===== config.mk =====
export PLATFORM = ihp-sg13g2
export DESIGN_NAME = mac_accumulator
export DESIGN_NICKNAME = d
export VERILOG_FILES = /design/src/rtl/mac_accumulator.sv
export SDC_FILE = /design/constraint.sdc
export NUM_CORES = 1
export LEC_CHECK = 0
export BUFFER_PORTS_ARGS = -buffer_cell sg13g2_buf_2
export CAP_MARGIN = 30
export CORE_AREA = 24 24 152 155
export CTS_CLUSTER_SIZE = 7
export DETAILED_ROUTE_END_ITERATION = 8
export DIE_AREA = 0 0 176 179
export SLEW_MARGIN = 20
export SYNTH_ARGS = -nofsm -noshare
export SYNTH_HDL_FRONTEND = slang
export SYNTH_SLANG_ARGS = --single-unit

===== constraint.sdc =====
create_clock -name clk -period 5.3 [get_ports clk]
set_input_delay 0.265 -clock clk [delete_from_list [all_inputs] [get_ports clk]]
set_output_delay 0.265 -clock clk [all_outputs]
set_load 0.01 [all_outputs]

===== src/rtl/mac_accumulator.sv =====
// Multiply-accumulate stage: streams len operand pairs through an array multiplier and
// sums the products. `define MAC_SATURATE_EN to clamp on overflow instead of wrapping.

module array_multiplier #(
   parameter int A_W = 4,
   parameter int B_W = 4
) (
   input  logic [A_W-1:0]     i_a,
   input  logic [B_W-1:0]     i_b,
   output logic [A_W+B_W-1:0] o_p
);

   logic [B_W-1:0][A_W-1:0] w_pp;
   logic [A_W:0]            w_row;
   logic [A_W:0]            w_nrow;
   logic [B_W-1:0]          w_prod_lo;
   logic                    w_c;
   logic                    w_x;
   logic                    w_y;

   generate
      for (genvar gi = 0; gi < B_W; gi++) begin : g_pp_row
         for (genvar gj = 0; gj < A_W; gj++) begin : g_pp_col
            assign w_pp[gi][gj] = i_a[gj] & i_b[gi];
         end
      end
   endgenerate

   // Each row is a ripple of full-adder cells adding the next partial product to the
   // upper bits of the previous row; the row's LSB retires as one product bit.
   always_comb begin
      w_row     = {1'b0, w_pp[0]};
      w_nrow    = '0;
      w_prod_lo = '0;
      w_c       = 1'b0;
      w_x       = 1'b0;
      w_y       = 1'b0;
      w_prod_lo[0] = w_row[0];
      for (int r = 1; r < B_W; r++) begin
         w_c = 1'b0;
         for (int c = 0; c < A_W; c++) begin
            w_x       = w_pp[r][c];
            w_y       = w_row[c+1];
            w_nrow[c] = w_x ^ w_y ^ w_c;
            w_c       = (w_x & w_y) | (w_c & (w_x ^ w_y));
         end
         w_nrow[A_W]  = w_c;
         w_row        = w_nrow;
         w_prod_lo[r] = w_row[0];
      end
   end

   assign o_p = {w_row[A_W:1], w_prod_lo};

endmodule

module mac_accumulator #(
   parameter int ACC_W = 16,
   parameter int LEN_W = 4
) (
   input  logic             clk,
   input  logic             rst,
   input  logic             start,
   input  logic [LEN_W-1:0] len,
   input  logic             in_valid,
   output logic             in_ready,
   input  logic [3:0]       a,
   input  logic [3:0]       b,
   output logic             out_valid,
   input  logic             out_ready,
   output logic [ACC_W-1:0] result,
   output logic             busy,
   output logic             overflow
);

   typedef enum logic [1:0] {
      S_IDLE  = 2'd0,
      S_ACCUM = 2'd1,
      S_DRAIN = 2'd2,
      S_DONE  = 2'd3
   } state_t;

   state_t           r_state;
   state_t           w_state_next;
   logic [LEN_W-1:0] r_count;
   logic [ACC_W-1:0] r_acc;
   logic             r_ovf;
   logic             r_pending;
   logic [3:0]       r_a;
   logic [3:0]       r_b;
   logic [7:0]       w_prod;
   logic [ACC_W:0]   w_sum;
   logic             w_accept;
   logic             w_start_ok;
   logic             w_in_ready;
   logic             w_out_valid;
   logic             w_busy;

   array_multiplier #(.A_W(4), .B_W(4)) u_mul (
      .i_a (r_a),
      .i_b (r_b),
      .o_p (w_prod)
   );

   assign w_sum      = {1'b0, r_acc} + {{(ACC_W-7){1'b0}}, w_prod};
   assign w_accept   = in_valid && w_in_ready;
   assign w_start_ok = (r_state == S_IDLE) && start;

   always_ff @(posedge clk) begin
      if (rst) begin
         r_state <= S_IDLE;
      end else begin
         r_state <= w_state_next;
      end
   end

   always_comb begin
      w_state_next = r_state;
      w_in_ready   = 1'b0;
      w_out_valid  = 1'b0;
      w_busy       = 1'b1;
      case (r_state)
         S_IDLE: begin
            w_busy = 1'b0;
            if (start) begin
               w_state_next = (len != '0) ? S_ACCUM : S_DONE;
            end
         end
         S_ACCUM: begin
            w_in_ready = 1'b1;
            if (in_valid && (r_count == LEN_W'(1))) begin
               w_state_next = S_DRAIN;
            end
         end
         S_DRAIN: begin
            w_state_next = S_DONE;
         end
         S_DONE: begin
            w_out_valid = 1'b1;
            if (out_ready) begin
               w_state_next = S_IDLE;
            end
         end
         default: begin
            w_state_next = S_IDLE;
         end
      endcase
   end

   // The pending flag tracks "operand registers hold a product not yet summed".
   always_ff @(posedge clk) begin
      if (rst) begin
         r_count   <= '0;
         r_acc     <= '0;
         r_ovf     <= 1'b0;
         r_pending <= 1'b0;
         r_a       <= '0;
         r_b       <= '0;
      end else begin
         r_pending <= w_accept;
         if (w_accept) begin
            r_a     <= a;
            r_b     <= b;
            r_count <= r_count - LEN_W'(1);
         end
         if (w_start_ok) begin
            r_count <= len;
            r_acc   <= '0;
            r_ovf   <= 1'b0;
         end else if (r_pending) begin
            if (w_sum[ACC_W]) begin
               r_ovf <= 1'b1;
            end
`ifdef MAC_SATURATE_EN
            r_acc <= w_sum[ACC_W] ? {ACC_W{1'b1}} : w_sum[ACC_W-1:0];
`else
            r_acc <= w_sum[ACC_W-1:0];
`endif
         end
      end
   end

   assign in_ready  = w_in_ready;
   assign out_valid = w_out_valid;
   assign busy      = w_busy;
   assign result    = r_acc;
   assign overflow  = r_ovf;

endmodule


===== ihp-sg13g2_excerpts/config.mk =====
# Excerpt of ihp-sg13g2/config.mk
# A value set with ?= is a default, which the design's own settings replace.
export DONT_USE_CELLS += \
sg13g2_lgcp_1 \
sg13g2_sighold \
sg13g2_slgcp_1 \
sg13g2_dfrbp_2
export MIN_ROUTING_LAYER    ?= Metal2
export MAX_ROUTING_LAYER    ?= Metal5

===== ihp-sg13g2_excerpts/tech.lef =====
# Excerpt of ihp-sg13g2/lef/sg13g2_tech.lef
LAYER Metal1
  TYPE ROUTING ;
  DIRECTION HORIZONTAL ;
  PITCH 0.42 ;
  WIDTH 0.16 ;
END Metal1
LAYER Metal2
  TYPE ROUTING ;
  DIRECTION VERTICAL ;
  PITCH 0.48 ;
  WIDTH 0.20 ;
END Metal2
LAYER Metal3
  TYPE ROUTING ;
  DIRECTION HORIZONTAL ;
  PITCH 0.42 ;
  WIDTH 0.20 ;
END Metal3
LAYER Metal4
  TYPE ROUTING ;
  DIRECTION VERTICAL ;
  PITCH 0.48 ;
  WIDTH 0.20 ;
END Metal4
LAYER Metal5
  TYPE ROUTING ;
  DIRECTION HORIZONTAL ;
  PITCH 0.42 ;
  WIDTH 0.20 ;
END Metal5
# Excerpt of ihp-sg13g2/lef/sg13g2_stdcell.lef
SITE CoreSite
  CLASS CORE ;
  SIZE 0.48 BY 3.78 ;
END CoreSite

===== ihp-sg13g2_excerpts/setRC.tcl =====
# Excerpt of ihp-sg13g2/setRC.tcl
# Resistance in kohm and capacitance in pF, per um of wire. Final timing uses extracted values instead.
set_layer_rc -layer Metal2 -resistance 2.53519E-03 -capacitance 1.69121E-04
set_layer_rc -layer Metal3 -resistance 1.54329E-03 -capacitance 1.82832E-04
set_layer_rc -layer Metal4 -resistance 6.31424E-04 -capacitance 1.66454E-04
set_layer_rc -layer Metal5 -resistance 6.84051E-04 -capacitance 8.57431E-05
set_wire_rc -signal -resistance 2.07259E-03 -capacitance 1.73072E-04
set_wire_rc -clock -resistance 2.48603E-03 -capacitance 1.44812E-04

===== ihp-sg13g2_excerpts/cells.lib =====
/* Parts of the Liberty data used for synthesis and timing (excerpt, values as in the source).
   Cells: for some kinds of gate, the type with the most total area after synthesis of run 1. Some
   cells of the worst setup path after layout of run 1 are included. Some of that path's arcs have
   their delay table, in full. Everything else is left out. */
/* ihp-sg13g2/lib/sg13g2_stdcell_typ_1p20V_25C.lib */
library (sg13g2_stdcell_typ_1p20V_25C) {
  delay_model : table_lookup;
  capacitive_load_unit (1,pf);
  leakage_power_unit : "1pW";
  time_unit : "1ns";
  voltage_unit : "1V";
  nom_temperature : 25;
  nom_voltage : 1.2;
  operating_conditions (sg13g2_stdcell_typ_1p20V_25C) {
    process : 1;
    temperature : 25;
    voltage : 1.2;
  }
  lu_table_template (TIMING_DELAY_7x7ds1) {
    variable_1 : input_net_transition;
    variable_2 : total_output_net_capacitance;
  }
  cell (sg13g2_a21oi_1) {
    area : 9.072;
    cell_leakage_power : 114.477;
    pin (Y) {
      direction : "output";
      function : "!((A1*A2)+B1)";
    }
    pin (A1) {
      direction : "input";
      capacitance : 0.00301392;
    }
    pin (A2) {
      direction : "input";
      capacitance : 0.00304949;
    }
    pin (B1) {
      direction : "input";
      capacitance : 0.00287829;
    }
  }
  cell (sg13g2_dfrbpq_1) {
    area : 48.9888;
    cell_leakage_power : 510.516;
    pin (Q) {
      direction : "output";
      function : "IQ";
    }
    pin (CLK) {
      direction : "input";
      capacitance : 0.00276968;
    }
    pin (D) {
      direction : "input";
      capacitance : 0.00141962;
    }
    pin (RESET_B) {
      direction : "input";
      capacitance : 0.00508666;
    }
    ff (IQ,IQN) {
      clear : "RESET_B'";
      clocked_on : "CLK";
      next_state : "D";
    }
  }
  cell (sg13g2_nand2_1) {
    area : 7.2576;
    cell_leakage_power : 81.2456;
    pin (Y) {
      direction : "output";
      function : "!(A*B)";
    }
    pin (A) {
      direction : "input";
      capacitance : 0.00288593;
    }
    pin (B) {
      direction : "input";
      capacitance : 0.00297812;
    }
  }
  cell (sg13g2_nand3b_1) {
    area : 12.7008;
    pin (Y) {
      direction : "output";
      function : "!(!A_N*B*C)";
      timing () {
        related_pin : "B";
        timing_sense : negative_unate;
        timing_type : combinational;
        cell_fall (TIMING_DELAY_7x7ds1) {
          index_1 ("0.0186, 0.0966, 0.174, 0.3294, 0.6408, 1.263, 2.5074");
          index_2 ("0.001, 0.0234, 0.039, 0.0648, 0.108, 0.18, 0.3");
          values ( \
            "0.0562315, 0.19242, 0.285745, 0.439816, 0.697499, 1.12695, 1.84265", \
            "0.0810279, 0.225939, 0.319727, 0.47418, 0.73225, 1.16213, 1.87851", \
            "0.0980159, 0.25704, 0.352557, 0.507577, 0.765987, 1.19567, 1.91296", \
            "0.121287, 0.31072, 0.413477, 0.572987, 0.832639, 1.26295, 1.97972", \
            "0.153734, 0.397579, 0.516569, 0.692803, 0.964421, 1.39853, 2.11516", \
            "0.200712, 0.527741, 0.677613, 0.888549, 1.195, 1.65775, 2.38904", \
            "0.271947, 0.712413, 0.913553, 1.18291, 1.56147, 2.09513, 2.89043" \
          );
        }
      }
    }
    pin (A_N) {
      direction : "input";
      capacitance : 0.00222256;
    }
    pin (B) {
      direction : "input";
      capacitance : 0.00297309;
    }
    pin (C) {
      direction : "input";
      capacitance : 0.00298984;
    }
  }
  cell (sg13g2_o21ai_1) {
    area : 9.072;
    cell_leakage_power : 126.64;
    pin (Y) {
      direction : "output";
      function : "!((A1+A2)*B1)";
      timing () {
        related_pin : "A1";
        timing_sense : negative_unate;
        timing_type : combinational;
        cell_rise (TIMING_DELAY_7x7ds1) {
          index_1 ("0.0186, 0.0966, 0.174, 0.3294, 0.6408, 1.263, 2.5074");
          index_2 ("0.001, 0.0234, 0.039, 0.0648, 0.108, 0.18, 0.3");
          values ( \
            "0.0668415, 0.223627, 0.330984, 0.508018, 0.804765, 1.29807, 2.12143", \
            "0.0953483, 0.256032, 0.363672, 0.540956, 0.837477, 1.33134, 2.15476", \
            "0.113884, 0.283765, 0.391799, 0.569293, 0.86581, 1.36012, 2.18272", \
            "0.14018, 0.334521, 0.447091, 0.626565, 0.923634, 1.41808, 2.24234", \
            "0.177062, 0.419033, 0.545726, 0.737104, 1.04045, 1.5361, 2.35958", \
            "0.230108, 0.545586, 0.69841, 0.92049, 1.25197, 1.76604, 2.59242", \
            "0.311662, 0.729801, 0.929623, 1.20332, 1.59581, 2.17108, 3.04503" \
          );
        }
      }
    }
    pin (A1) {
      direction : "input";
      capacitance : 0.00337155;
    }
    pin (A2) {
      direction : "input";
      capacitance : 0.0033406;
    }
    pin (B1) {
      direction : "input";
      capacitance : 0.00320963;
    }
  }
}

Word-level counts from Yosys, hierarchy flattened
Index checks and enable logic that the tools add are counted.
{"block": "op_classes", "addsub": 2, "n_eq_ne": 7, "mux": 10, "bitwise": 64, "n_reduce_logical": 9}
{"cell": "$and A1 B1 Y1", "count": 36}
{"cell": "$xor A1 B1 Y1", "count": 20}
{"cell": "$add A16 B8 Y17", "count": 1}
{"cell": "$mux W2", "count": 4}
{"cell": "$mux W4", "count": 2}
{"cell": "$or A1 B1 Y1", "count": 8}
{"cell": "$pmux W2 S4", "count": 1}
{"cell": "$ne A2 B2 Y1 const B", "count": 3}
{"cell": "$eq A2 B2 Y1 const B", "count": 2}
{"cell": "$eq A4 B1 Y1 const B", "count": 1}
{"cell": "$reduce_bool A4 Y1", "count": 1}
{"cell": "$sub A4 B1 Y4 const B", "count": 1}
{"cell": "$logic_and A1 B1 Y1", "count": 3}
{"cell": "$mux W1", "count": 3}
{"cell": "$reduce_and A3 Y1", "count": 1}
{"cell": "$eq A2 B1 Y1 const B", "count": 1}
{"cell": "$logic_not A2 Y1", "count": 1}
{"cell": "$reduce_and A2 Y1", "count": 1}
{"cell": "$reduce_bool A2 Y1", "count": 1}
{"cell": "$reduce_or A2 Y1", "count": 1}
{"block": "word_totals", "regBits": 32, "input_bits": 17, "out_inout_bits": 20, "wordCells": 99}

Logic depth before layout (Yosys ltp)
Gate-level depths: netlist of run 1.
{"block": "depth", "ltp_word": 18, "ltp_mapped": 15, "depth_no_buf": 12}

Cells and area by module
Synthesis of run 1 repeated with hierarchy kept, for this count alone.
{"block": "unflattened", "cells_unflattened": 338, "area_unflattened_um2": 4541.3}
{"mod": "mac_accumulator", "instances": 1, "cells_per_inst": 216, "area_each_um2": 3307.5, "seq_area_each_um2": 1567.6}
{"mod": "array_multiplier", "instances": 1, "cells_per_inst": 122, "area_each_um2": 1233.8, "seq_area_each_um2": 0.0}

Worst setup path before layout of run 1
No wires, ideal clock.
{"block": "synth_path", "path_kind": "reg2reg", "startpoint": "register r_b[1]", "endpoint": "register r_acc[12] (netlist: result[12])", "setup_time_ps": 125, "t_arrival_ps": 2084, "required_time_ps": 5175, "slack_ps": 3091, "path_stages_with_launch": 16, "n_path_buf": 3, "period_less_slack_ps": 2209, "path_cell_list": "dfrbpq_1 buf_8 nand3b_1 and4_1 or4_1 buf_4 xnor2_1 xnor2_1 a22oi_1 or2_1 a221oi_1 nor4_1 nor3_2 buf_8 o21ai_1 a21oi_2"}
{"block": "synth_via", "elab_chain_cells": 17, "elab_cells_between_ends": 53, "cone_classes": "add/sub (1); bitwise (52)"}
{"element": "start: declaration", "line": "90", "rtl": "logic [3:0] r_b;"}
{"element": "start signal: assignment", "line": "158", "rtl": "r_b <= '0;"}
{"element": "start signal: assignment", "line": "163", "rtl": "r_b <= b;"}
{"element": "$and A1 B1 Y1", "line": "24", "rtl": "assign w_pp[gi][gj] = i_a[gj] & i_b[gi];"}
{"element": "$and A1 B1 Y1 / $xor A1 B1 Y1 (equally long branches)", "line": "45, 44"}
{"element": "$and A1 B1 Y1", "line": "45", "rtl": "w_c = (w_x & w_y) | (w_c & (w_x ^ w_y));"}
{"element": "$or A1 B1 Y1", "line": "45"}
{"element": "$and A1 B1 Y1 / $xor A1 B1 Y1 (equally long branches)", "line": "45, 44"}
{"element": "$or A1 B1 Y1 / $xor A1 B1 Y1 (equally long branches)", "line": "45, 44"}
{"element": "$xor A1 B1 Y1 / $and A1 B1 Y1 (equally long branches)", "line": "44, 45"}
{"element": "$xor A1 B1 Y1 / $or A1 B1 Y1 (equally long branches)", "line": "44, 45"}
{"element": "$xor A1 B1 Y1 / $and A1 B1 Y1 (equally long branches)", "line": "44, 45"}
{"element": "$xor A1 B1 Y1 / $or A1 B1 Y1 (equally long branches)", "line": "44, 45"}
{"element": "$and A1 B1 Y1 / $xor A1 B1 Y1 (equally long branches)", "line": "45, 44"}
{"element": "$or A1 B1 Y1 / $xor A1 B1 Y1 (equally long branches)", "line": "45, 44"}
{"element": "$and A1 B1 Y1", "line": "45"}
{"element": "$or A1 B1 Y1", "line": "45"}
{"element": "$and A1 B1 Y1", "line": "45"}
{"element": "$or A1 B1 Y1", "line": "45"}
{"element": "$add A16 B8 Y17 *", "line": "105", "rtl": "assign w_sum = {1'b0, r_acc} + {{(ACC_W-7){1'b0}}, w_prod};"}
{"element": "end signal: assignment", "line": "177", "rtl": "r_acc <= w_sum[ACC_W-1:0];"}
{"element": "end: declaration", "line": "86", "rtl": "logic [ACC_W-1:0] r_acc;"}
Mark *: on every way between the ends. The rest lies on a longest branch, timed or not.
A chain may end at the register's enable or synchronous reset.

Worst setup path in the final report of run 1
{"block": "layout_path", "startpoint": "register r_a[1]", "endpoint": "register r_acc[12] (netlist: result[12])"}
{"block": "layout_via", "elab_chain_cells": 17, "elab_cells_between_ends": 51, "cone_classes": "add/sub (1); bitwise (50)"}
{"element": "start: declaration", "line": "89", "rtl": "logic [3:0] r_a;"}
{"element": "start signal: assignment", "line": "157", "rtl": "r_a <= '0;"}
{"element": "start signal: assignment", "line": "162", "rtl": "r_a <= a;"}
{"element": "$and A1 B1 Y1", "line": "24"}
{"element": "$and A1 B1 Y1 / $xor A1 B1 Y1 (equally long branches)", "line": "45, 44"}
{"element": "$and A1 B1 Y1", "line": "45"}
{"element": "$or A1 B1 Y1", "line": "45"}
{"element": "$and A1 B1 Y1 / $xor A1 B1 Y1 (equally long branches)", "line": "45, 44"}
{"element": "$or A1 B1 Y1 / $xor A1 B1 Y1 (equally long branches)", "line": "45, 44"}
{"element": "$xor A1 B1 Y1 / $and A1 B1 Y1 (equally long branches)", "line": "44, 45"}
{"element": "$xor A1 B1 Y1 / $or A1 B1 Y1 (equally long branches)", "line": "44, 45"}
{"element": "$xor A1 B1 Y1 / $and A1 B1 Y1 (equally long branches)", "line": "44, 45"}
{"element": "$xor A1 B1 Y1 / $or A1 B1 Y1 (equally long branches)", "line": "44, 45"}
{"element": "$and A1 B1 Y1 / $xor A1 B1 Y1 (equally long branches)", "line": "45, 44"}
{"element": "$or A1 B1 Y1 / $xor A1 B1 Y1 (equally long branches)", "line": "45, 44"}
{"element": "$and A1 B1 Y1", "line": "45"}
{"element": "$or A1 B1 Y1", "line": "45"}
{"element": "$and A1 B1 Y1", "line": "45"}
{"element": "$or A1 B1 Y1", "line": "45"}
{"element": "$add A16 B8 Y17 *", "line": "105"}
Marks and branches as above.

Cells and area after synthesis of run 1, for the excerpt's cell types
{"lib_cell": "dfrbpq_1", "count": 32, "total_area_um2": 1567.6}
{"lib_cell": "o21ai_1", "count": 34, "total_area_um2": 308.4}
{"lib_cell": "a21oi_1", "count": 33, "total_area_um2": 299.4}
{"lib_cell": "nand2_1", "count": 37, "total_area_um2": 268.5}
{"lib_cell": "nand3b_1", "count": 7, "total_area_um2": 88.9}
{"lib_cell": "other types (28)", "count": 195, "total_area_um2": 2099.0}
{"lib_cell": "all cells", "count": 338, "total_area_um2": 4631.9}

Slew, load and delay along the final worst setup path of run 1
Loads are pin plus wire capacitance. Wire resistance can move a delay away from a plain table lookup.
{"block": "layout_launch", "path_kind": "reg2reg", "launch_clock_arrival_ns": 0.2165}
{"lib_cell": "dfrbpq_1", "pins": "CLK -> Q", "edges": "rise -> rise", "wire_delay_in_ns": 0.0000, "input_transition_ns": 0.0372, "load_pF": 0.0256, "arc_delay_ns": 0.2365, "out_arrival_ns": 0.4530}
{"lib_cell": "buf_1", "pins": "A -> X", "edges": "rise -> rise", "wire_delay_in_ns": 0.0003, "input_transition_ns": 0.1096, "load_pF": 0.0410, "arc_delay_ns": 0.2017, "out_arrival_ns": 0.6550}
{"lib_cell": "nand3b_1", "pins": "B -> Y", "edges": "rise -> fall", "wire_delay_in_ns": 0.0004, "input_transition_ns": 0.1722, "load_pF": 0.0105, "arc_delay_ns": 0.1648, "out_arrival_ns": 0.8202}
{"lib_cell": "o21ai_1", "pins": "A1 -> Y", "edges": "fall -> rise", "wire_delay_in_ns": 0.0001, "input_transition_ns": 0.1229, "load_pF": 0.0069, "arc_delay_ns": 0.1447, "out_arrival_ns": 0.9650}
{"lib_cell": "nor4_1", "pins": "A -> Y", "edges": "rise -> fall", "wire_delay_in_ns": 0.0000, "input_transition_ns": 0.1160, "load_pF": 0.0107, "arc_delay_ns": 0.1006, "out_arrival_ns": 1.0656}
{"lib_cell": "o21ai_1", "pins": "A1 -> Y", "edges": "fall -> rise", "wire_delay_in_ns": 0.0002, "input_transition_ns": 0.0700, "load_pF": 0.0203, "arc_delay_ns": 0.2227, "out_arrival_ns": 1.2885}
{"lib_cell": "mux2_1", "pins": "S -> X", "edges": "rise -> fall", "wire_delay_in_ns": 0.0002, "input_transition_ns": 0.2288, "load_pF": 0.0132, "arc_delay_ns": 0.2400, "out_arrival_ns": 1.5287}
{"lib_cell": "a221oi_1", "pins": "A2 -> Y", "edges": "fall -> rise", "wire_delay_in_ns": 0.0001, "input_transition_ns": 0.0646, "load_pF": 0.0132, "arc_delay_ns": 0.2459, "out_arrival_ns": 1.7747}
{"lib_cell": "nor3_1", "pins": "B -> Y", "edges": "rise -> fall", "wire_delay_in_ns": 0.0002, "input_transition_ns": 0.2245, "load_pF": 0.0082, "arc_delay_ns": 0.1095, "out_arrival_ns": 1.8843}
{"lib_cell": "nor3_1", "pins": "A -> Y", "edges": "fall -> rise", "wire_delay_in_ns": 0.0001, "input_transition_ns": 0.0725, "load_pF": 0.0234, "arc_delay_ns": 0.2944, "out_arrival_ns": 2.1788}
{"lib_cell": "nor4_1", "pins": "A -> Y", "edges": "rise -> fall", "wire_delay_in_ns": 0.0003, "input_transition_ns": 0.3184, "load_pF": 0.0074, "arc_delay_ns": 0.1445, "out_arrival_ns": 2.3237}
{"lib_cell": "nor3_2", "pins": "A -> Y", "edges": "fall -> rise", "wire_delay_in_ns": 0.0001, "input_transition_ns": 0.0971, "load_pF": 0.0313, "arc_delay_ns": 0.2317, "out_arrival_ns": 2.5555}
{"lib_cell": "buf_1", "pins": "A -> X", "edges": "rise -> rise", "wire_delay_in_ns": 0.0005, "input_transition_ns": 0.2272, "load_pF": 0.0323, "arc_delay_ns": 0.2063, "out_arrival_ns": 2.7623}
{"lib_cell": "o21ai_1", "pins": "A1 -> Y", "edges": "rise -> fall", "wire_delay_in_ns": 0.0003, "input_transition_ns": 0.1380, "load_pF": 0.0091, "arc_delay_ns": 0.1220, "out_arrival_ns": 2.8846}
{"lib_cell": "a21oi_2", "pins": "A1 -> Y", "edges": "fall -> rise", "wire_delay_in_ns": 0.0001, "input_transition_ns": 0.0808, "load_pF": 0.0025, "arc_delay_ns": 0.0671, "out_arrival_ns": 2.9518}
{"block": "layout_path_end", "t_arrival_ns": 2.9518, "required_time_ns": 5.3917, "slack_ns": 2.4399}

==> flow_summary.toml, run 1 <==
[synthesis]
synth_area_sq_um = 4630
avgSynthCellArea_sq_um = 13.7
syn_inst = 338
synth_compound_area_frac = 0.201
yosys.area_share.simple = 0.303
synth_comb_area_leader = "simple AND/OR/NAND/NOR gates"
synth_mux_area_frac = 0.0274
synth_ff_type = "dfrbpq_1"
ys_top_cells_by_area = "dfrbpq_1 34%, o21ai_1 6.7%, a21oi_1 6.5%"
synth_warnings = 1
synth_top_area_share = 0.338
synthXorXnorAreaFrac = 0.0627
yosysTopAreaCell = "dfrbpq_1"
ys_seq_elements = 32
ys_types = 33
synth-seq-area-share = 0.338

[detailed_routing]
firstDrtPassIters = 4
metal2_length_mm = 5.17
wl_metal3_mm = 3.72
drt_iter0_markers = 204
metal4_length_um = 347
vias = 2530
wirelength_mm = 9.24
drc = 0
ant_nets = 0
viasPerCell = 6.10
wire_per_inst_um = 22.3

[final_layout]
drive_gt1_frac = 0.120
num-nets-final = 434
layout.cells.non_filler = 415
area.growth.synth_to_final_pct = 13.1
diodes = 0
mostFrequentLayoutCells = "37 x nand2_1, 36 x buf_2, 34 x o21ai_1"
register_area_sq_um = 1570
multiInputGateArea_sq_um = 2750
layout_commonest_cell = "nand2_1"
final_util = 0.319
fillers = 1141

[timing]
slew_violations = 0
fanout_violations = 0
tightest_slew_ns = 0.351
hold_violations = 0
layout_setup_ws_ns = 2.44
fin_crit_sh = 0.540
rsz0062_at_grt = "false"
relSlewSlack = 0.860
whs_ns = 0.216
setup_tns_ns = 0
timing.fmax_mhz = 350
period_needed_ns = 2.86
setup_viol = 0
fin_skew_ns = 0.00429

[pwr]
pwr_density_cell_nw_per_um2 = 98.9
leakage_nw = 705
peakVddDrop_mv = 0.926

[worst_hold_path]
min_path_type = "in -> reg"
hold_depth = 3
min_from = "b[3]"
min_to = "r_b[3]"

[cts]
ctsLongestPathBuffers = 2
cts_tree = "done"
cts_resized = 0
cts_sinks = 32
cts.htree.levels = 3
clk_latency_ns = 0.22
ctsHoldBuffers = 0
clk_root_buffer_cell = "buf_4"
cts_buffers = 9
path_clk_slew_ns = 0.04
cts_setup_buffers = 0

[floorplanning]
tap_cells = 0
num_rows = 34
io_pins = 37
die_x_um = 176
die-area_sq_um = 31500
coreArea_sq_um = 16400
die_h_um = 179
start_util = 0.282

[grt]
busiest_layer = "Metal2"
antenna_found_initial = 0
metal4_usage = 0.00219
grt_pass1_wl_mm = 15.1
grt.metal2_usage = 0.112
grt_max_degree = 9
grt-ovfl-total = 0
grt_pass1_vias = 2457
metal3_usage = 0.0594
grtUsageTotal = 0.0416

[critical_path]
cp_max_fo = 8
critical_path_arrival_ns = 2.95
rr_startpoint = "r_a[1]"
rr_worst_depth = 14
path_class = "reg -> reg"
worst-r2r-setup-slack_ns = 2.44
critPathCaptureType = "flip-flop"
r2r_end = "result[12]"
setup.worst_path.start_class = "flip-flop"
cp_data_required_time_ns = 5.39

[placement]
io_buffer_count = 36
gp_congestion = 0.510
post-place-ws_ns = 2.51
hpwl_mm = 7.43
dp.cells = 406

[job]
max_cap_violations = 0

[run_status]
status = "finished, final reports clean"
-- logic make-up (layout without fill, tap and decap cells) --
family                    after synthesis  count (layout)
muxes                                   7               7
other                                   1              32
DFF                                    32              32
and+or+nand+nor                       152             152
buffers and inverters                  34              80
xor gates and xnor gates               20              20
AOI/OAI and AO/OA                      92              92
-- registers in the layout, indices dropped and copies added (netlist names) --
signal and count:
overflow 1, result 16, r_pending 1, r_count 4, r_state 2, r_b 4, r_a 4
-- stage by stage --
| stage | total power, mW | instance area, sq um |
|---|---|---|
| after floorplan | 0.387 | 4860 |
| after global placement | 0.401 | 5110 |
| after detailed placement | 0.403 | 5110 |
| after CTS | 0.523 | 5240 |
| after global routing | 0.542 | 5240 |
| final | 0.518 | 5240 |
-- routing by layer --
| layer | vias to the layer above | part of all wire |
|---|---|---|
| Metal5 | - | 0 |
| Metal4 | 0 | 0.038 |
| Metal3 | 60 | 0.40 |
| Metal2 | 1130 | 0.56 |
| Metal1 | 1340 | - |
-- worst max-delay path, stage by stage (launching register included) --
cell,delay [ns]
dfrbpq_1,0.24
buf_1,0.20
nand3b_1,0.16
o21ai_1,0.14
nor4_1,0.10
o21ai_1,0.22
mux2_1,0.24
a221oi_1,0.25
nor3_1,0.11
nor3_1,0.29
nor4_1,0.14
nor3_2,0.23
buf_1,0.21
o21ai_1,0.12
a21oi_2,0.07
-- how the worst max path moves through the flow --
stage	startpoint	end
finish	r_a[1]	result[12]
global route	r_b[1]	result[14]
CTS	r_a[1]	result[14]
detailed placement	r_a[1]	result[14]
global placement	r_b[0]	result[13]
floorplan	r_b[1]	result[12]
-- cell usage after synthesis, types with 9 or more instances --
| library cell | number |
|---|---|
| a21oi_1 | 33 |
| a221oi_1 | 10 |
| and2_1 | 18 |
| buf_1 | 11 |
| dfrbpq_1 | 32 |
| inv_1 | 13 |
| nand2_1 | 37 |
| nand2b_1 | 9 |
| nand3_1 | 9 |
| nor2_1 | 29 |
| nor3_1 | 10 |
| o21ai_1 | 34 |
| or3_1 | 9 |
| xnor2_1 | 10 |
| xor2_1 | 10 |
-- final cells by class --
cell class / instances / share of cell area
multi-input cells: 271 / 0.525
flip-flops and latches: 32 / 0.299
repair buffers: 58 / 0.0928
tie cells: 32 / 0.0443
clock buffers: 9 / 0.0249
inverters: 13 / 0.0135
-- power by group --
group	internal (mW)	switching (mW)	total, mW
registers	0.338	0.00649	0.345
clock network	0.0620	0.0564	0.119
logic	0.0206	0.0341	0.0547
Power figures use the tool's default switching activity.
==> inputs of run 2 (changes only) <==
==> constraint.sdc (replaced) <==
create_clock -name clk -period 2.55 [get_ports clk]
set_input_delay 0.1275 -clock clk [delete_from_list [all_inputs] [get_ports clk]]
set_output_delay 0.1275 -clock clk [all_outputs]
set_load 0.01 [all_outputs]
==> run 2 against run 1 <==
Count of clock-buffer cells in the layout stayed put. Critical path type unchanged. Cell area is 6.9% higher. Clock power is 110% higher. Critical path depth is 2 higher. Sequential power is 110% higher.
==> flow_summary.toml, run 2 (same netlist as run 1, synthesis figures left out) <==
[detailed_routing]
ant_nets = 0
viasPerCell = 5.96
vias = 2674
drt_iter0_markers = 185
wire_per_inst_um = 22.0
firstDrtPassIters = 4
metal2_length_mm = 5.78
metal4_length_um = 193
drc = 0
wirelength_mm = 9.89
wl_metal3_mm = 3.91

[timing]
hold_violations = 0
slew_violations = 0
layout_setup_ws_ns = 0.135
setup_viol = 0
fin_crit_sh = 0.947
relSlewSlack = 0.913
timing.fmax_mhz = 414
tightest_slew_ns = 0.218
whs_ns = 0.0760
period_needed_ns = 2.41
fin_skew_ns = 0.00434
fanout_violations = 0

[final_layout]
register_area_sq_um = 1580
layout_commonest_cell = "buf_2"
fillers = 1124
drive_gt1_frac = 0.169
num-nets-final = 468
area.growth.synth_to_final_pct = 20.9
multiInputGateArea_sq_um = 2800
mostFrequentLayoutCells = "45 x buf_2, 43 x buf_1, 37 x nand2_1"
diodes = 0
layout.cells.non_filler = 449
largest_reg_flops = 16

[cts]
cts.htree.levels = 3
cts_tree = "done"
path_clk_slew_ns = 0.04
clk_root_buffer_cell = "buf_4"
clk_latency_ns = 0.22
cts_sinks = 32
ctsLongestPathBuffers = 2
cts_buffers = 9

[floorplanning]
num_rows = 34
die_h_um = 179
coreArea_sq_um = 16400
die_x_um = 176
io_pins = 37
die-area_sq_um = 31500
start_util = 0.282
tap_cells = 0

[grt]
antenna_found_initial = 0
grt_max_degree = 9
grt_pass1_vias = 2567
grt_pass1_wl_mm = 15.8
grtUsageTotal = 0.0431
grt-ovfl-total = 0

[critical_path]
path_cells = "inv_1 > nor4_2 > or4_1 > buf_1 > nand2b_1 > a221oi_1 > buf_2 > xor2_1 > xnor2_1 > a221oi_1 > buf_2 > buf_2 > nor3_2 > or3_1 > and3_1 > mux2_1"
cp_slowest_cell = "dfrbpq_2"
path_class = "reg -> reg"
critPathMaxStageDelay_ns = 0.22
setup.worst_path.start_class = "flip-flop"
crit_path_frequent_cell = "buf_2"
path_delay_family = "simple AND/OR/NAND/NOR gates"
rr_startpoint = "r_b[0]"
worst-path-buf-inv = 5
cp_max_fo = 7
cp_data_required_time_ns = 2.66
cp.depth = 16
critical_path_arrival_ns = 2.52
critPathCaptureType = "flip-flop"
rr_worst_depth = 16
crit_start = "r_b[0]"

[worst_hold_path]
min_path_type = "in -> reg"
hold_depth = 2
min_from = "rst"

[placement]
hpwl_mm = 7.73
dp.cells = 415
io_buffer_count = 36
post-place-ws_ns = 0.00567
gp_congestion = 0.508

[run_status]
status = "finished, final reports clean"

[pwr]
peakVddDrop_mv = 4.50
leakage_nw = 689
pwr_density_cell_nw_per_um2 = 195

[job]
max_cap_violations = 0
-- run 2: worst reg2reg max path, delay by kind of cell, from the launching register on --
kind / cells / stage delay, ns
xor+xnor: 2 / 0.28
mux: 1 / 0.15
compound gates: 2 / 0.25
simple gates: 6 / 0.83
buf+inv: 5 / 0.58
flops: 1 / 0.22
-- run 2: area by class of cell --
class / count / share of cell area
clock buffers: 9 / 0.0233
tie cells: 32 / 0.0415
flip-flops and latches: 32 / 0.282
repair buffers: 92 / 0.141
inverters: 13 / 0.0126
multi-input cells: 271 / 0.500
-- run 2: power breakdown --
group | internal (mW) | switching, mW
combinational | 0.0475 | 0.0727
sequential | 0.704 | 0.0145
clock | 0.129 | 0.122
total | 0.881 | 0.209
-- run 2: through the flow --
stage	power [mW]	instance area, sq um	util	setup TNS, ns
after floorplan	0.805	4860	-	0
after global placement	0.836	5180	0.316	0
after CTS	1.09	5330	0.325	0
after global routing	1.14	5600	0.341	-0.0650
after detailed placement	0.839	5180	0.316	0
final	1.09	5600	0.341	0
-- run 2: final timing paths --
kind	end	slack, ns
hold / removal	r_count[0]	0.08
setup reg to reg	result[7]	0.14
hold reg to reg	r_count[1]	0.34
setup / recovery	result[7]	0.14
-- run 2: timing repair --
item | CTS | global route
setup buffers | 2 | 23
pin swaps | 3 | 20
endpoints found under the hold margin | 0 | 0
hold buffers | 0 | 0
endpoints found under the setup margin | 8 | 11
resized for setup | 0 | 22
-- run 2: per-layer routing --
layer   vias up  part of all wire  global-route usage
Metal1     1406                 -                   -
Metal2     1216              0.58               0.118
Metal3       50              0.40              0.0613
Metal4        2             0.020                   0
Metal5        -           0.00030                   0
==> inputs of run 3 (changes only) <==
--- a/config.mk
+++ b/config.mk
@@ -7,11 +7,12 @@
 export LEC_CHECK = 0
 export BUFFER_PORTS_ARGS = -buffer_cell sg13g2_buf_2
 export CAP_MARGIN = 30
-export CORE_AREA = 24 24 152 155
+export CORE_AREA = 24 24 151 154
 export CTS_CLUSTER_SIZE = 7
 export DETAILED_ROUTE_END_ITERATION = 8
-export DIE_AREA = 0 0 176 179
-export SLEW_MARGIN = 20
+export DIE_AREA = 0 0 175 178
+export REMOVE_ABC_BUFFERS = 1
 export SYNTH_ARGS = -nofsm -noshare
 export SYNTH_HDL_FRONTEND = slang
+export SYNTH_HIERARCHICAL = 1
 export SYNTH_SLANG_ARGS = --single-unit
==> run 3 against run 2 <==
Area after synthesis is 2.0% lower. Critical path type unchanged. Highest routed layer is now Metal4. Sequential share of layout area grew 0.055 points. Synthesized cell count unchanged. Clock power decreased by 2%. The flow now finishes with violations (negative setup slack). Worst setup slack lost 0.19 ns. Cell count rose by 1.1%.
==> flow_summary.toml, run 3 <==
[detailed_routing]
ant_nets = 0
wirelength_mm = 9.34
viasPerCell = 5.74
vias = 2606
drt_iter0_markers = 92
drc = 0
wire_per_inst_um = 20.6
firstDrtPassIters = 4

[synthesis]
ys_top_cells_by_area = "dfrbpq_1 35%, nand2_1 7.4%, nor2_1 6.1%"
avgSynthCellArea_sq_um = 13.4
synth_area_sq_um = 4540
synth_top_area_share = 0.345
yosysTopAreaCell = "dfrbpq_1"
ys_types = 33
syn_inst = 338
ys_seq_elements = 32
synth_commonest_cells = "46 x nand2_1, 38 x nor2_1, 32 x dfrbpq_1"
synth_ff_type = "dfrbpq_1"
yosysMostFrequentCell = "nand2_1"
synth-seq-area-share = 0.345
synth_warnings = 4

[timing]
slew_violations = 0
layout_setup_ws_ns = -0.0541
fin_skew_ns = 0.00404
timing.fmax_mhz = 384
relSlewSlack = 0.857
tightest_slew_ns = 0.359
rsz0062_at_grt = "true"
setup_viol = 2
period_needed_ns = 2.60
setup_tns_ns = -0.0622
hold_violations = 0
fin_crit_sh = 1.02
fanout_violations = 0

[final_layout]
mostFrequentLayoutCells = "46 x nand2_1, 45 x buf_2, 42 x buf_1"
largest_reg_flops = 16
diodes = 0
drive_gt1_frac = 0.181
num-nets-final = 473
layout_commonest_cell = "nand2_1"
area.growth.synth_to_final_pct = 23.1

[worst_hold_path]
min_from = "rst"
hold_depth = 2
min_to = "r_count[2]"
min_path_type = "in -> reg"

[cts]
clk_latency_ns = 0.22
path_clk_slew_ns = 0.04
cts.htree.levels = 3
ctsLongestPathBuffers = 2
ctsHoldBuffers = 0
cts_buffers = 9
cts_sinks = 32
cts_tree = "done"
clk_root_buffer_cell = "buf_4"

[floorplanning]
start_util = 0.287
die_h_um = 178
die-area_sq_um = 31200
tap_cells = 0
coreArea_sq_um = 15800
io_pins = 37
die_x_um = 175
num_rows = 33

[pwr]
combPwrFrac = 0.099
leakage_nw = 648
p_switching_mw = 0.191
clkPwrFrac = 0.230
power.share.switching = 0.179
pwr_density_cell_nw_per_um2 = 190
p_int_mw = 0.873
peakVddDrop_mv = 2.29
p_seq_frac = 0.671
report.power.total_mw = 1.06

[critical_path]
rr_worst_depth = 19
r2r_end = "result[7]"
worst-r2r-setup-slack_ns = -0.05
path_class = "reg -> reg"
cp_max_fo = 5
cp_data_required_time_ns = 2.66
setup.worst_path.start_class = "flip-flop"
rr_startpoint = "r_a[1]"
critical_path_arrival_ns = 2.71
critPathCaptureType = "flip-flop"

[run_status]
status = "finished, violations left"
violations = "negative setup slack"

[placement]
gp_congestion = 0.507
io_buffer_count = 36
hpwl_mm = 7.16

[grt]
grt_pass1_vias = 2468
grt-ovfl-total = 0
grtUsageTotal = 0.0390
grt_max_degree = 9
grt_pass1_wl_mm = 14.1
antenna_found_initial = 0

[job]
max_cap_violations = 0
-- run 3: layer usage --
| layer | wire length [um] | vias up | share of wire | global-route usage |
|---|---|---|---|---|
| Metal1 | - | 1386 | - | - |
| Metal5 | 0 | - | 0 | 0 |
| Metal4 | 335 | 0 | 0.036 | 0.000145 |
| Metal2 | 4640 | 1166 | 0.50 | 0.0910 |
| Metal3 | 4370 | 54 | 0.47 | 0.0673 |
-- run 3: logic make-up after synthesis --
family	count (synthesis)	share of synthesized area
AO/OA/AOI/OAI	74	0.174
flip-flops	32	0.345
buffers and inverters	36	0.0667
other	1	0.00160
AND/OR/NAND/NOR	165	0.311
XOR/XNOR	23	0.0735
multiplexers	7	0.0280
-- run 3: power groups by stage --
| stage | Clock (mW) | Sequential [mW] | Combinational (mW) |
|---|---|---|---|
| 6_report | 0.245 | 0.714 | 0.105 |
| 5_1_grt | 0.274 | 0.715 | 0.119 |
| 4_1_cts | 0.253 | 0.713 | 0.0999 |
| 3_5_place_dp | 0 | 0.720 | 0.0988 |
| 3_3_place_gp | 0 | 0.719 | 0.0977 |
| 2_1_floorplan | 0 | 0.721 | 0.0567 |
-- run 3: worst max path at each step --
stage | depth (start not counted) | endpoint | startpoint | slack, ns
6_report | 19 | result[7] | r_a[1] | -0.05
5_1_grt | 20 | result[13] | r_a[1] | -0.20
4_1_cts | 19 | result[13] | r_a[1] | 0.003
3_5_place_dp | 18 | result[7] | r_a[2] | -0.04
3_3_place_gp | 18 | result[7] | r_a[2] | 0.02
2_1_floorplan | 16 | result[13] | r_a[1] | -0.27
-- run 3: worst max-delay path, cell delays in order (launching register included) --
cell      delay, ns
dfrbpq_2       0.20
a21o_2         0.12
nand3_1        0.08
a221oi_1       0.15
buf_4          0.15
buf_2          0.09
xnor2_1        0.13
nor4_2         0.17
a221oi_1       0.07
buf_2          0.13
or3_1          0.16
a221oi_1       0.14
o21ai_1        0.09
buf_1          0.08
or2_1          0.10
a21o_1         0.13
buf_2          0.09
and3_1         0.08
o21ai_1        0.13
mux2_1         0.19
-- run 3: cell type report --
cell class / instances / area (sq um)
fill: 1094 / 10200
clock buffer: 9 / 131
inverter: 21 / 116
tie: 32 / 232
multi-input combinational: 269 / 2740
sequential: 32 / 1580
timing repair buffer: 91 / 789
-- run 3: stage by stage --
stage	instances	utilization	hold WS (ns)	cell area (sq um)	worst slack, ns
6_report	454	0.354	0.0604	5590	-0.0541
5_1_grt	454	0.354	0.0454	5590	-0.202
3_5_place_dp	426	0.328	0.289	5180	-0.0416
4_1_cts	437	0.338	0.0462	5340	0.00259
3_3_place_gp	426	0.328	0.290	5180	0.0210
2_1_floorplan	354	-	0.180	4580	-0.266
-- run 3: repair_timing --
item,4_1_cts,5_1_grt
endpoints found under the setup margin,5,11
gates resized for setup,4,26
setup buffers,2,17
pin swaps,2,31
